### src/rtl/sparse_buf_pkg.sv
// Shared types and defaults for the ping-pong CSR tile buffer.
package sparse_buf_pkg;

    typedef enum logic [1:0] {
        EMPTY    = 2'd0,
        FILLING  = 2'd1,
        FULL     = 2'd2,
        DRAINING = 2'd3
    } bank_state_t;

    localparam int unsigned DEFAULT_DATA_W = 32;
    localparam int unsigned DEFAULT_DEPTH  = 35;

    // Write-side stall length (in cycles) tolerated before flagging a timeout.
    localparam int unsigned STALL_LIMIT = 1024;

    // A bank holds a committed tile until its last word has been read.
    function automatic logic is_committed(input logic [1:0] st);
        return (st == FULL) || (st == DRAINING);
    endfunction

endpackage

### src/rtl/sparse_bank.sv
// One buffer bank: word storage, committed tile length and the bank lifecycle FSM.
module sparse_bank
    import sparse_buf_pkg::*;
#(
    parameter int unsigned DATA_W = DEFAULT_DATA_W,
    parameter int unsigned DEPTH  = DEFAULT_DEPTH,
    localparam int unsigned AW    = (DEPTH > 1) ? $clog2(DEPTH) : 1,
    localparam int unsigned LW    = $clog2(DEPTH + 1)
) (
    input  logic              clk,
    input  logic              rstn,
    input  logic              wr_en,
    input  logic [AW-1:0]     wr_idx,
    input  logic [DATA_W-1:0] wr_data,
    input  logic              commit,
    input  logic [LW-1:0]     commit_len,
    input  logic              rd_en,
    input  logic              rd_last,
    input  logic [AW-1:0]     rd_idx,
    output logic [DATA_W-1:0] rd_data,
    output logic [1:0]        state,
    output logic [LW-1:0]     len
);

    logic [DATA_W-1:0] mem_q [DEPTH];
    bank_state_t       state_q, state_d;
    logic [LW-1:0]     len_q, len_d;

    // Storage is not reset; stale words are never exposed because reads are gated by state.
    always_ff @(posedge clk) begin
        if (wr_en) begin
            mem_q[wr_idx] <= wr_data;
        end
    end

    assign rd_data = mem_q[rd_idx];

    // Bank lifecycle: a length-1 tile jumps EMPTY->FULL, and FULL->EMPTY on a single read.
    always_comb begin
        state_d = state_q;
        len_d   = len_q;
        unique case (state_q)
            EMPTY: begin
                if (wr_en) begin
                    state_d = commit ? FULL : FILLING;
                end
            end
            FILLING: begin
                if (wr_en && commit) begin
                    state_d = FULL;
                end
            end
            FULL: begin
                if (rd_en) begin
                    state_d = rd_last ? EMPTY : DRAINING;
                end
            end
            DRAINING: begin
                if (rd_en && rd_last) begin
                    state_d = EMPTY;
                end
            end
            default: state_d = EMPTY;
        endcase
        if (wr_en && commit) begin
            len_d = commit_len;
        end
    end

    // State and length registers.
    always_ff @(posedge clk or negedge rstn) begin
        if (!rstn) begin
            state_q <= EMPTY;
            len_q   <= '0;
        end else begin
            state_q <= state_d;
            len_q   <= len_d;
        end
    end

    assign state = state_q;
    assign len   = len_q;

endmodule

### src/rtl/sparse_csr_pp_buf.sv
// Ping-pong buffer for CSR tiles between a DMA write stream and the vector engine.
// Optional error reporting (stall timeout, read underrun) is built with SPARSE_BUF_ERR_EN.
module sparse_csr_pp_buf
    import sparse_buf_pkg::*;
#(
    parameter int unsigned DATA_W = DEFAULT_DATA_W,
    parameter int unsigned DEPTH  = DEFAULT_DEPTH
) (
    input  logic                       clk,
    input  logic                       rstn,
    input  logic                       s_valid,
    output logic                       s_ready,
    input  logic [DATA_W-1:0]          s_data,
    input  logic                       s_last,
    output logic                       m_valid,
    input  logic                       m_ready,
    output logic [DATA_W-1:0]          m_data,
    output logic                       m_last,
    output logic [1:0]                 bank_full,
    output logic [$clog2(DEPTH+1)-1:0] wr_count
`ifdef SPARSE_BUF_ERR_EN
    ,
    output logic [1:0]                 err
`endif
);

    localparam int unsigned AW = (DEPTH > 1) ? $clog2(DEPTH) : 1;
    localparam int unsigned LW = $clog2(DEPTH + 1);

    logic              wr_bank_q, wr_bank_d;
    logic              rd_bank_q, rd_bank_d;
    logic [LW-1:0]     wr_count_q, wr_count_d;
    logic [LW-1:0]     rd_ptr_q, rd_ptr_d;

    logic [1:0]        bank_st [2];
    logic [LW-1:0]     bank_len [2];
    logic [DATA_W-1:0] bank_rdata [2];
    logic [1:0]        bank_wr_en;
    logic [1:0]        bank_rd_en;

    bank_state_t       wr_state, rd_state;
    logic              wr_fire, rd_fire, commit, rd_last;
    logic [LW-1:0]     rd_len;

    assign wr_state = bank_state_t'(bank_st[wr_bank_q]);
    assign rd_state = bank_state_t'(bank_st[rd_bank_q]);
    assign rd_len   = bank_len[rd_bank_q];

    // Handshakes, commit detection and per-bank strobes.
    always_comb begin
        s_ready    = (wr_state == EMPTY) || (wr_state == FILLING);
        m_valid    = (rd_state == FULL) || (rd_state == DRAINING);
        wr_fire    = s_valid && s_ready;
        rd_fire    = m_valid && m_ready;
        commit     = wr_fire && (s_last || (wr_count_q == LW'(DEPTH - 1)));
        rd_last    = m_valid && (rd_ptr_q == rd_len - LW'(1));
        m_last     = rd_last;
        m_data     = m_valid ? bank_rdata[rd_bank_q] : '0;
        bank_wr_en = '0;
        bank_rd_en = '0;
        bank_wr_en[wr_bank_q] = wr_fire;
        bank_rd_en[rd_bank_q] = rd_fire;
        bank_full  = {is_committed(bank_st[1]), is_committed(bank_st[0])};
    end

    // Write and read pointers; commit and free are independent so both may land on one edge.
    always_comb begin
        wr_count_d = wr_count_q;
        wr_bank_d  = wr_bank_q;
        rd_ptr_d   = rd_ptr_q;
        rd_bank_d  = rd_bank_q;
        if (wr_fire) begin
            if (commit) begin
                wr_count_d = '0;
                wr_bank_d  = ~wr_bank_q;
            end else begin
                wr_count_d = wr_count_q + LW'(1);
            end
        end
        if (rd_fire) begin
            if (rd_last) begin
                rd_ptr_d  = '0;
                rd_bank_d = ~rd_bank_q;
            end else begin
                rd_ptr_d = rd_ptr_q + LW'(1);
            end
        end
    end

    // Bank select and pointer registers.
    always_ff @(posedge clk or negedge rstn) begin
        if (!rstn) begin
            wr_bank_q  <= 1'b0;
            rd_bank_q  <= 1'b0;
            wr_count_q <= '0;
            rd_ptr_q   <= '0;
        end else begin
            wr_bank_q  <= wr_bank_d;
            rd_bank_q  <= rd_bank_d;
            wr_count_q <= wr_count_d;
            rd_ptr_q   <= rd_ptr_d;
        end
    end

    assign wr_count = wr_count_q;

    sparse_bank #(
        .DATA_W (DATA_W),
        .DEPTH  (DEPTH)
    ) u_bank0 (
        .clk        (clk),
        .rstn       (rstn),
        .wr_en      (bank_wr_en[0]),
        .wr_idx     (wr_count_q[AW-1:0]),
        .wr_data    (s_data),
        .commit     (commit),
        .commit_len (wr_count_q + LW'(1)),
        .rd_en      (bank_rd_en[0]),
        .rd_last    (rd_last),
        .rd_idx     (rd_ptr_q[AW-1:0]),
        .rd_data    (bank_rdata[0]),
        .state      (bank_st[0]),
        .len        (bank_len[0])
    );

    sparse_bank #(
        .DATA_W (DATA_W),
        .DEPTH  (DEPTH)
    ) u_bank1 (
        .clk        (clk),
        .rstn       (rstn),
        .wr_en      (bank_wr_en[1]),
        .wr_idx     (wr_count_q[AW-1:0]),
        .wr_data    (s_data),
        .commit     (commit),
        .commit_len (wr_count_q + LW'(1)),
        .rd_en      (bank_rd_en[1]),
        .rd_last    (rd_last),
        .rd_idx     (rd_ptr_q[AW-1:0]),
        .rd_data    (bank_rdata[1]),
        .state      (bank_st[1]),
        .len        (bank_len[1])
    );

`ifdef SPARSE_BUF_ERR_EN
    logic [10:0] stall_cnt_q, stall_cnt_d;
    logic        tile_done_q, tile_done_d;
    logic [1:0]  err_q, err_d;
    logic        stalled;

    // Sticky error flags: bit0 after a write stall longer than STALL_LIMIT cycles,
    // bit1 when the consumer asks for data with nothing buffered after a tile has completed.
    always_comb begin
        stalled     = s_valid && !s_ready;
        stall_cnt_d = '0;
        if (stalled) begin
            stall_cnt_d = (stall_cnt_q == 11'(STALL_LIMIT)) ? stall_cnt_q
                                                            : stall_cnt_q + 11'd1;
        end
        tile_done_d = tile_done_q | (rd_fire && rd_last);
        err_d       = err_q;
        err_d[0]    = err_q[0] | (stalled && (stall_cnt_q == 11'(STALL_LIMIT)));
        err_d[1]    = err_q[1] | (m_ready && !m_valid && tile_done_q);
    end

    // Error tracking registers.
    always_ff @(posedge clk or negedge rstn) begin
        if (!rstn) begin
            stall_cnt_q <= '0;
            tile_done_q <= 1'b0;
            err_q       <= '0;
        end else begin
            stall_cnt_q <= stall_cnt_d;
            tile_done_q <= tile_done_d;
            err_q       <= err_d;
        end
    end

    assign err = err_q;
`endif

endmodule
### config.mk
export PLATFORM = ihp-sg13g2
export DESIGN_NAME = sparse_csr_pp_buf
export DESIGN_NICKNAME = d
export VERILOG_FILES = /design/src/rtl/sparse_buf_pkg.sv /design/src/rtl/sparse_bank.sv /design/src/rtl/sparse_csr_pp_buf.sv
export SDC_FILE = /design/constraint.sdc
export NUM_CORES = 2
export LEC_CHECK = 0
export ABC_AREA = 1
export BUFFER_PORTS_ARGS = -buffer_cell sg13g2_buf_1
export CORE_ASPECT_RATIO = 1.75
export CORE_MARGIN = 25
export CORE_UTILIZATION = 51
export DETAILED_ROUTE_END_ITERATION = 10
export PLACE_DENSITY = 0.72
export SLEW_MARGIN = 20
export SYNTH_ARGS = -nofsm -noshare
export SYNTH_HDL_FRONTEND = slang
export SYNTH_SLANG_ARGS = --single-unit
### constraint.sdc
create_clock -name clk -period 1.3 [get_ports clk]
set_clock_uncertainty 0.15 [all_clocks]
set_input_delay 0.065 -clock clk [delete_from_list [all_inputs] [get_ports clk]]
set_output_delay 0.065 -clock clk [all_outputs]
set_load 0.1 [all_outputs]
==> run metrics <==
outcome=complete, but fails checks; failing checks=max-fanout violations, negative setup slack; CTS Buffer Depth=4; Final Core Density=72.42%; mux contribution to synthesized area=less than 1%; max-fanout violation count=1; Final nets=about 18,000; # Taps=0; Slew HR=81.88%; Vias/cell=around 6.3; DRT Pass-1 Iters=5; Reg power frac=42.3%; initial antenna violation count=3; setup TNS=-434.39 ns; Crit Path Class=flop to output port; DRC=0; Simple-Gate Fraction of Synth Area=between 10% and 20%; global-route usage over all layers=~15%; TritonCTS clock tree=built; Worst Path Buf+Inv=6; Slew @ Worst Pin=approximately 0.45 ns; largest family of logic cells by synthesized area=compound AO/OA/AOI/OAI gates; Root Buffer=buf_16; Post-synth top cells=nand2_1, o21ai_1, dfrbpq_1; period utilization=218.0%; sequential element share of the synthesized area=between 50 and 60%; DIE WIDTH=around 520 µm; CP endpoint kind=output port; Tmin final=2.834 ns; CP max FO=8; delay-heaviest family, CP=simple AND/OR/NAND/NOR gates; routability congestion estimate=just over 0.5; Placed Cells=between 15,000 and 20,000; Clock Power Share=about a quarter; final setup violation count=around 2,300; Final HPWL DP=428.9 mm; Tightest Hold Check Type=flop to flop; fmax=~350 MHz; top cells by area, synth=dfrbpq_1, o21ai_1, nand2_1, a21oi_1, buf_4; IR drop worst, VDD=59.25 mV; die area=455,300 µm²; wire per inst=approximately 33 µm; top cell type's share of synthesized area=a little under three fifths; worst setup margin=-1.534 ns; synth warn=1; Core Footprint=385,900 µm²; Required @ worst endpoint=1.09 ns; Avg Cell Area, Syn=~16 µm²; leak pwr=9166 nW; total CTS buffers=around 360; total net switching power=~0.076 W; CP max-delay cell=nand3_1; grt total ovfl=0; vias in the first global route=roughly 100,000; synthesized cell area=between 150,000 and 200,000 µm²; CTS H-tree lvls=6; clk sink count=~2,300; unrepaired setup endpoints after global routing=true; top_reg_cell synth=dfrbpq_1; most common cell type on the critical path=nand2_2; CP peak stage delay=~0.34 ns; cell count after synthesis=~12,000; xor and xnor area share after synthesis=0.04401%; synthesized flop and latch total=2,270; die span in y=around 870 µm; worst skew pair latency=roughly 0.46 ns; most frequent cell after synthesis=nand2_1; Total Power=~0.27 W; Total Wirelength=slightly below 600 mm; synth unique cells=34; Power Internal=0.1908 W; Arr. time, crit path=between 2 and 3 ns; critical-path cell list=nand2_2, buf_1, nor2_2, buf_8, buf_16, buf_16, a22oi_1, nand4_1, nand2_1, nand3_1, nand3_1, buf_4, nand2_2, nand2_2, nor2b_2, buf_8; synth-to-layout area growth=41.20%; non-filler cells, final=between 15,000 and 20,000; # port buffers=between 70 and 80; Starting Density=a little over 50%; Sw Share=between 20 and 30%; I/O pin cnt=80; max-cap violation count=0; Std-Cell Rows=217; PwrDens=~950 nW/µm²; final hold vios=0; combinational share of power=between 30% and 40%; complex-gate fraction of the synthesized area=17.65%; first-pass GRT wire length=approximately 810 mm; First DRT Iteration DRCs=10,680; share of cells above drive strength 1=between 10% and 20%; Worst-path clk slew=approximately 0.03 ns; pre-CTS setup slack=-1.382 ns; Yosys top cell by area=dfrbpq_1; routed via count=approximately 110k; pin count of the biggest net entering global routing=9; Slew Viols, Final=0; Startpoint Class=flop; Routed Antenna Nets=0
-- flip-flops by register name, summed over array words and instances (netlist names) --
signal and flops:
u_bank0.state 2, u_bank0.mem_q 1120, rd_ptr_q 6, u_bank1.mem_q 1120, rd_bank_q 1, wr_bank_q 1, u_bank0.len 6, u_bank1.state 2
u_bank1.len 6, wr_count 6
-- layout make-up --
class	instances	area, µm²
Sequential cell	2270	111200
Multi-Input combinational cell	8207	72130
Timing Repair Buffer	4417	59550
Tie cell	2240	16260
Antenna cell	6	32.66
Fill cell	15910	106400
Inverter	413	2415
Clock buffer	393	17830
Clock inverter	1	7.258
-- path summary, 6_finish.rpt --
| check | from | slack (ns) | endpoint | depth (start not counted) |
|---|---|---|---|---|
| min in group asynchronous | rstn | 0.29 | u_bank1.state[1] | 3 |
| max in group asynchronous | rstn | 0.26 | rd_ptr_q[5] | 3 |
| worst max register to register | rd_ptr_q[0] | -0.53 | u_bank1.state[0] | 16 |
| worst max-delay path | rd_ptr_q[0] | -1.53 | m_data[13] | 16 |
| worst min-delay path | u_bank0.mem_q[21][31] | 0.13 | u_bank0.mem_q[21][31] | 2 |
| worst min register to register | u_bank0.mem_q[21][31] | 0.13 | u_bank0.mem_q[21][31] | 2 |
-- kinds of logic (layout without fill, tap and decap cells) --
family	count (synthesis)	count (layout)
and+or+nand+nor	4397	4397
DFF	2270	2270
muxes	44	44
xor gates and xnor gates	6	6
other	1	2246
AOI/OAI and AO/OA	3760	3760
buffers and inverters	1634	5224
-- layer usage --
metal / wire (µm) / global-route usage (%) / vias to the layer above / part of all wire, %
Metal2: 287400 / 40.12 / 52370 / 48
Metal5: 1000 / 0.03697 / - / 0.17
Metal1: - / - / 51870 / -
Metal4: 84750 / 2.659 / 110 / 14
Metal3: 220700 / 21.15 / 7855 / 37
-- what timing repair did --
item | CTS | global route
setup buffers | 70 | 154
pin swaps | 209 | 265
endpoints found under the hold margin | 2186 | 0
endpoints found under the setup margin | 2310 | 2312
gates resized for setup | 518 | 759
hold buffers | 50 | 0
-- worst reg2reg max path, delay by kind of cell, from the launching register on --
kind            cells  stage delay, ns
compound gates      1            0.06
flops               1            0.26
simple gates        7            0.63
buf+inv             8            0.62
-- per-stage QoR --
step           hold slack, ns  instance area, µm²
4_1_cts              0.004888              270700
2_1_floorplan         0.01201              217000
5_1_grt               0.02610              279400
3_3_place_gp           0.1229              248100
3_5_place_dp           0.1270              248100
6_report               0.1341              279400
-- power groups by stage --
stage	registers [W]	clock network, W	logic, W
after global placement	0.113	0	0.0731
after CTS	0.113	0.0658	0.0807
after detailed placement	0.113	0	0.0741
after global routing	0.113	0.0684	0.0926
final	0.113	0.0665	0.0874
after floorplan	0.112	0	0.0413
-- placed cells by master, fill, tap and decap left out, types with 9 or more instances in the layout --
cell | netlist | final
a22oi_1 | 202 | 202
a21oi_1 | 701 | 619
a21oi_2 | 0 | 82
nor2_2 | 8 | 67
inv_2 | 10 | 11
mux2_1 | 44 | 43
nor4_1 | 19 | 10
buf_2 | 392 | 438
nor3_1 | 77 | 56
buf_8 | 87 | 677
a21o_1 | 102 | 101
a221oi_1 | 15 | 15
o21ai_1 | 2740 | 2740
buf_4 | 422 | 444
nand2_1 | 2875 | 2645
nor3_2 | 1 | 22
nand3_1 | 598 | 598
nor2b_1 | 50 | 35
dfrbpq_2 | 0 | 15
nand3b_1 | 21 | 21
nor2b_2 | 1 | 16
nor2_1 | 255 | 196
buf_1 | 319 | 2494
nand2b_1 | 403 | 401
dfrbpq_1 | 2270 | 2255
tiehi | 1 | 2240
nand4_1 | 66 | 66
nor4_2 | 0 | 9
nand2_2 | 12 | 242
dlygate4sd3_1 | 0 | 50
buf_16 | 1 | 707
inv_1 | 400 | 388
(Power assumes the default switching activity.)
